`src/rtl/ctrl_mc.sv`:
```
// ctrl_mc -- multi-cycle instruction controller.
// Walks each instruction through FETCH, DECODE, EXECUTE, MEM and WRITEBACK
// and decodes the datapath strobes from the present state and the
// instruction fields.
// Optional feature: define CTRL_MC_STALL_EN to let MEM wait for dm_ack on
// loads and stores; without it MEM always lasts a single cycle.
module ctrl_mc #(
    parameter int               OPC_W    = 4,
    parameter int               MM_W     = 4,
    parameter int               ALU_OP_W = 2,
    parameter logic [MM_W-1:0]  IMM_MODE = MM_W'(8)
) (
    input  logic                 clk,
    input  logic                 rst,
    input  logic [OPC_W-1:0]     opcode,
    input  logic [MM_W-1:0]      mm,
    input  logic [MM_W-1:0]      stat,
    input  logic                 dm_ack,
    output logic                 pc_write,
    output logic                 ir_load,
    output logic                 rf_we,
    output logic                 wb_sel,
    output logic                 rd_sel,
    output logic                 br_sel,
    output logic                 dm_req,
    output logic                 dm_we,
    output logic                 stat_en,
    output logic [ALU_OP_W-1:0]  alu_op,
    output logic                 halted
);

    // Opcode encodings, zero-extended to the opcode field width.
    localparam logic [OPC_W-1:0] OP_LOD = OPC_W'(1);
    localparam logic [OPC_W-1:0] OP_STR = OPC_W'(2);
    localparam logic [OPC_W-1:0] OP_BRA = OPC_W'(4);
    localparam logic [OPC_W-1:0] OP_BRR = OPC_W'(5);
    localparam logic [OPC_W-1:0] OP_BNE = OPC_W'(6);
    localparam logic [OPC_W-1:0] OP_ALU = OPC_W'(8);
    localparam logic [OPC_W-1:0] OP_HLT = OPC_W'(15);

    // Controller states.
    localparam logic [2:0] S_START0    = 3'd0;
    localparam logic [2:0] S_START1    = 3'd1;
    localparam logic [2:0] S_FETCH     = 3'd2;
    localparam logic [2:0] S_DECODE    = 3'd3;
    localparam logic [2:0] S_EXECUTE   = 3'd4;
    localparam logic [2:0] S_MEM       = 3'd5;
    localparam logic [2:0] S_WRITEBACK = 3'd6;
    localparam logic [2:0] S_HALT      = 3'd7;

    // ALU operation codes.
    localparam logic [ALU_OP_W-1:0] ALU_RR   = ALU_OP_W'(2'b00);
    localparam logic [ALU_OP_W-1:0] ALU_IMM  = ALU_OP_W'(2'b01);
    localparam logic [ALU_OP_W-1:0] ALU_ADDR = ALU_OP_W'(2'b10);

    logic [2:0] r_state;
    logic [2:0] w_next;

    // Opcode decode; anything not listed behaves as NOOP.
    logic w_is_lod, w_is_str, w_is_bra, w_is_brr, w_is_bne, w_is_alu, w_is_hlt;
    logic w_is_mem, w_hit, w_taken;

    assign w_is_lod = (opcode == OP_LOD);
    assign w_is_str = (opcode == OP_STR);
    assign w_is_bra = (opcode == OP_BRA);
    assign w_is_brr = (opcode == OP_BRR);
    assign w_is_bne = (opcode == OP_BNE);
    assign w_is_alu = (opcode == OP_ALU);
    assign w_is_hlt = (opcode == OP_HLT);
    assign w_is_mem = w_is_lod | w_is_str;

    // A condition hits when any masked status flag is set; mm==0 never hits,
    // so BRA/BRR with mm==0 never branch and BNE with mm==0 always does.
    assign w_hit   = |(mm & stat);
    assign w_taken = ((w_is_bra | w_is_brr) & w_hit) | (w_is_bne & ~w_hit);

`ifndef CTRL_MC_STALL_EN
    // Memory completion only matters when MEM may stall.
    logic w_unused_ack;
    assign w_unused_ack = dm_ack;
`endif

    // State register; synchronous reset returns to START0 from anywhere.
    always_ff @(posedge clk) begin
        if (rst) begin
            r_state <= S_START0;
        end else begin
            r_state <= w_next;
        end
    end

    // Next-state sequencing.
    always_comb begin
        w_next = r_state;
        case (r_state)
            S_START0:    w_next = S_START1;
            S_START1:    w_next = S_FETCH;
            S_FETCH:     w_next = S_DECODE;
            S_DECODE: begin
                if (w_is_hlt) begin
                    w_next = S_HALT;
                end else begin
                    w_next = S_EXECUTE;
                end
            end
            S_EXECUTE:   w_next = S_MEM;
            S_MEM: begin
`ifdef CTRL_MC_STALL_EN
                // Loads/stores wait here until the memory acknowledges.
                if (w_is_mem && !dm_ack) begin
                    w_next = S_MEM;
                end else begin
                    w_next = S_WRITEBACK;
                end
`else
                w_next = S_WRITEBACK;
`endif
            end
            S_WRITEBACK: w_next = S_FETCH;
            S_HALT:      w_next = S_HALT;
            default:     w_next = S_START0;
        endcase
    end

    // Datapath strobe decode from present state and instruction fields.
    always_comb begin
        pc_write = 1'b0;
        ir_load  = 1'b0;
        rf_we    = 1'b0;
        wb_sel   = 1'b0;
        rd_sel   = 1'b0;
        br_sel   = 1'b0;
        dm_req   = 1'b0;
        dm_we    = 1'b0;
        stat_en  = 1'b0;
        alu_op   = ALU_RR;
        halted   = 1'b0;
        case (r_state)
            S_FETCH: begin
                ir_load  = 1'b1;
                pc_write = 1'b1;
            end
            S_DECODE: begin
                rd_sel = w_is_str;
            end
            S_EXECUTE: begin
                if (w_is_alu) begin
                    alu_op  = (mm == IMM_MODE) ? ALU_IMM : ALU_RR;
                    stat_en = 1'b1;
                end else if (w_is_mem || w_is_brr) begin
                    alu_op = ALU_ADDR;
                end else begin
                    alu_op = ALU_RR;
                end
                pc_write = w_taken;
                br_sel   = w_taken;
            end
            S_MEM: begin
                dm_req = w_is_mem;
                dm_we  = w_is_str;
            end
            S_WRITEBACK: begin
                rf_we  = w_is_alu | w_is_lod;
                wb_sel = w_is_lod;
            end
            S_HALT: begin
                halted = 1'b1;
            end
            default: begin
                halted = 1'b0;
            end
        endcase
    end

endmodule

```
`config.mk`:
```
export PLATFORM = ihp-sg13g2
export DESIGN_NAME = ctrl_mc
export DESIGN_NICKNAME = d
export VERILOG_FILES = /design/src/rtl/ctrl_mc.sv
export SDC_FILE = /design/constraint.sdc
export NUM_CORES = 1
export LEC_CHECK = 0
export ABC_AREA = 1
export BUFFER_PORTS_ARGS = -buffer_cell sg13g2_buf_4
export CORE_AREA = 18 18 81 84
export DETAILED_ROUTE_END_ITERATION = 16
export DIE_AREA = 0 0 99 102
export HOLD_SLACK_MARGIN = 0.12
export MAX_ROUTING_LAYER = Metal4
export PLACE_DENSITY = 0.34
export SLEW_MARGIN = 20
export SYNTH_ARGS = -nofsm -noshare
export SYNTH_HDL_FRONTEND = slang
export SYNTH_SLANG_ARGS = --single-unit
export TNS_END_PERCENT = 50
```
`constraint.sdc`:
```
create_clock -name clk -period 0.8 [get_ports clk]
set_clock_uncertainty 0.05 [all_clocks]
set_input_delay 0.04 -clock clk [delete_from_list [all_inputs] [get_ports clk]]
set_output_delay 0.04 -clock clk [all_outputs]
set_load 0.005 [all_outputs]
```
[Word level (Yosys, flattened, before mapping)]
Cells that the tools add are included.
Storage, ports and cells
  register bits: 3
  bits in latches: 0
  memory bits (writable): 0
  memory bits (read-only): 0
  input port bits: 15
  output and inout port bits: 12
  logic and storage cells: 45
  memories: 0
Cells by class
  add/sub/neg operators: 0
  multiply operators: 0
  divide/modulo/power cells: 0
  magnitude comparators: 0
  equality and inequality tests: 15
  shift operators: 0
  mux-type cells: 17
  bitwise operators: 8
  reductions and logical operators: 4
Operators with widths (count)
  3-bit case mux with 7 select lines: 1
  3-bit == test (second input constant): 4
  4-bit by 3-bit == test with 1-bit output (second input constant): 3
  4-bit == test (second input constant): 3
  1-bit 2-to-1 mux: 11
  2-bit 2-to-1 mux: 4
  3-bit by 2-bit == test with 1-bit output (second input constant): 2
  4-bit bitwise AND: 1
  4-bit by 1-bit == test with 1-bit output (second input constant): 1
  4-bit by 2-bit == test with 1-bit output (second input constant): 1
  1-bit OR: 4
  4-bit OR reduction: 1
  3-bit by 1-bit == test with 1-bit output (second input constant): 1
  3-bit zero test: 1
  1-bit bitwise AND: 2
  1-bit case mux with 2 select lines: 1
  2-bit OR reduction: 1
  1-bit logical OR: 1
  1-bit inverter: 1

[Depth between registers and ports, before layout]
  word-level depth: 6
  gate-level depth with buffers: 6
  gate-level depth less buffers: 6

[Worst setup path before layout]
Ideal clock, no wire load.
  path kind: register -> output
  from: register r_state[1]
  to: output port pc_write
  arrival time: 0.639 ns
  data required time: 0.710 ns
  path slack: 0.071 ns
  stages on the path, launching flop included: 7
  buffers on the path: 0
  path through: dfrbpq_1 inv_4 nand3_1 nor2_2 nor2b_2 nand2_2 nand2_1
On the way
  word-level cells in the longest chain between the ends: 2
  elaborated cells between the ends (all ways): 3
  classes of those cells: eq/ne (2); mux (1)
RTL lines
  start: declaration: RTL line 56  | logic [2:0] r_state;
  start signal: assignment: RTL line 88  | r_state <= w_next;
  3-bit == test / 3-bit by 2-bit == test with 1-bit output (equally long branches): RTL line 138  | case (r_state)
  1-bit case mux with 2 select lines (*): RTL line 138
  end: declaration: RTL line 19  | output logic pc_write,
Every way passes the cells marked *; elsewhere a longest branch is shown, timed or not.

[Worst setup path in the final report]
  from: register r_state[1]
  to: output port alu_op[0]
On the way
  word-level cells in the longest chain between the ends: 2
RTL lines
  3-bit == test: RTL line 138
  2-bit 2-to-1 mux: RTL line 138
  end: declaration: RTL line 28  | output logic [ALU_OP_W-1:0] alu_op,
Every way passes these cells.

==> impl_metrics.yaml <==
run_status:
  run_status: "complete, but fails checks"
  violations: "setup timing"
setup_path:
  path_class: "flop to output pin"
  crit_chain: "inv_4 -> nand3_1 -> buf_2 -> nor4_2 -> buf_4"
  crit_slowest_cell: "dfrbpq_2"
  crit_end: "alu_op[0]"
  worstPathArrival_ns: 0.84
  cp-startpoint: "r_state[1]$_SDFF_PP0_"
  critPathCaptureType: "output pin"
  reg2reg_depth: 6
  crit_fanout: 3
  cp.required_ns: 0.71
  r2r-start: "r_state[1]$_SDFF_PP0_"
  critPathMaxStageDelay_ns: 0.20
  r2r_slack_ns: -0.02
  timing.rr.end: "r_state[0]$_SDFF_PP0_"
  start_kind: "flop"
clock_network:
  h-tree-depth: 1
  clock-root-buffer: "buf_2"
  clock-sinks: 3
  cts.path.max_buffers: 2
  insertion_delay_ns: 0.14
  clkTransAtPathRegs_ns: 0.03
  cts_buffers: 3
  cts_tree: "built"
global_route:
  grt-ovfl-total: 0
  grt_pass1_wl_microns: 3000
  grt_max_degree: 6
  antenna_found_initial: 0
  grt_usage_pct: 3.71
  grt_pass1_vias: 519
yosys:
  synth-seq-cells: 3
  synth_warnings: 1
  synth-seq-area-share_pct: 24.5
  syn_inst: 58
  netlist.area_leader.share_pct: 24.5
  yosys.area_share.xor_xnor_pct: 0
  synth_top_area_cell: "dfrbpq_1"
  yosys.area_share.simple_pct: 52.6
  postSynthAreaPerCell_sq_um: 10.4
  yosys-top-cells-area: "dfrbpq_1 (24%), nand2_1 (15%), nor2_1 (9.7%)"
  synthMuxAreaShare_pct: 0
  synth_compound_area_share_pct: 12.1
  synth_comb_area_leader: "simple AND/OR/NAND/NOR gates"
  synth_cell_types: 18
  syn_area_sq_um: 601
floorplanning:
  die_h_microns: 102
  nWellTaps: 0
  io_pins: 27
  die_w_microns: 99
  num_rows: 17
  coreArea_sq_um: 4010
  die_area_sq_um: 10100
  initial_utilization_pct: 15.0
cells_and_area:
  register_area_sq_um: 152
  largest_register_ffs: 3
  insertedDiodeCount: 0
  layout.nets: 125
  multi_input_area_sq_um: 445
  drive_gt1_share_pct: 49.5
  syn_to_final_growth_pct: 111
  fin_cells: 109
  fillers: 291
  reg.largest.list: "r_state (3)"
  regMostFlops: "r_state"
power_and_ir_drop:
  power_density_nw_per_um2: 405
  total_power_uw: 514
  peakVddDrop_uv: 4180
  total_leakage_power_nw: 178
routing:
  wl_per_cell_microns: 18.0
  num_vias: 492
  drtPass1Iterations: 4
  viasPerCell: 4.51
  ant_nets: 0
  drc: 0
  dr.first_iter.drc_count: 17
  wl_microns: 1960
sta:
  drv_fanout: 0
  hold_violations: 0
  finalCriticalPeriod_ns: 0.933
  tightest_slew_ns: 0.196
  finalMaxSlewViolations: 0
  rsz0062_at_grt: "true"
  worst_slack_ns: -0.133
  fmax_mhz: 1070
  period_share_pct: 117
  setup_viol: 11
  slew_headroom_pct: 92.2
placement:
  dp_cells: 99
  dpl.hpwl_microns: 1680
  post-place-ws_ns: -0.0211
  gp_congestion: 0.583
  io_buffers: 25
hold_path:
  min_path_type: "input pin to flop"
  min_from: "opcode[0]"
flow_run:
  drv_cap: 0
## kinds of logic (layout without fill, tap and decap cells)
group,count (synthesis),count (layout)
compound gates,8,8
buf+inv,9,58
flops,3,3
other cells,1,3
simple gates,37,37
## metrics by stage
stage | setup TNS, ns | utilization, % | hold WS [ns] | area, sq um
finish | -0.985 | 31.7 | 0.136 | 1270
global placement | -0.0366 | 26.9 | 0.128 | 1080
detailed placement | -0.0380 | 26.9 | 0.126 | 1080
global route | -1.85 | 31.7 | 0.157 | 1270
floorplan | 0 | - | 0.0427 | 615
CTS | -1.08 | 29.9 | 0.149 | 1200
## cells in the mapped netlist (all sizes together)
master and number:
nor3 2, nand3 5, o21ai 3, inv 9, nor2 9, and2 1
nand2b 1, nor2b 1, nand4 3, tiehi 1, nor4 2, nand2 13
a21oi 5, dfrbpq 3
## worst max-delay path: cells and delay by family, from the launching register on
family        cells  cell delay (ns)
buf+inv           3             0.27
simple gates      2             0.25
flops             1             0.20
## cell usage in the layout, fill, tap and decap left out, drive strengths merged
cell         instances
dfrbpq               3
buf                 47
nand4                3
and2                 1
nor2                 9
inv                 10
nor3                 2
nand2               13
tiehi                3
dlygate4sd3          1
nor4                 2
nand3                5
a21oi                5
o21ai                3
nor2b                1
nand2b               1
## cell type report
class | count | share of cell area (%)
tie cells | 3 | 1.71
clock inverters | 1 | 0.429
clock buffers | 3 | 2.14
flip-flops and latches | 3 | 12.0
repair buffers | 45 | 44.0
multi-input cells | 45 | 35.0
inverters | 9 | 4.71
## power by group
group | switching [mW] | internal (mW) | total (mW)
Sequential | 0.00704 | 0.220 | 0.227
Clock | 0.0494 | 0.0768 | 0.126
Combinational | 0.0675 | 0.0930 | 0.161
Total | 0.124 | 0.390 | 0.514
## per-layer routing
metal / up-vias / track usage (%) / routed length, microns
Metal5: - / - / 0
Metal4: 0 / 0 / 19
Metal3: 2 / 4.12 / 847
Metal2: 198 / 6.91 / 1100
Metal1: 292 / - / -
## timing repair
item                                    4_1_cts  5_1_grt
resized for setup                            12       11
hold buffers                                  1        0
endpoints found under the setup margin       11       14
setup buffers                                 2        3
pin swaps                                     8        7
hold endpoints to repair                      3        0
## how the worst min path moves through the flow
stage,to,slack (ns),depth (start not counted)
floorplan,r_state[0]$_SDFF_PP0_,0.04,1
global placement,r_state[1]$_SDFF_PP0_,0.13,2
detailed placement,r_state[0]$_SDFF_PP0_,0.13,2
CTS,r_state[0]$_SDFF_PP0_,0.15,5
global route,r_state[0]$_SDFF_PP0_,0.16,5
finish,r_state[1]$_SDFF_PP0_,0.14,5
Note: power is estimated with default switching activity, not from simulation.
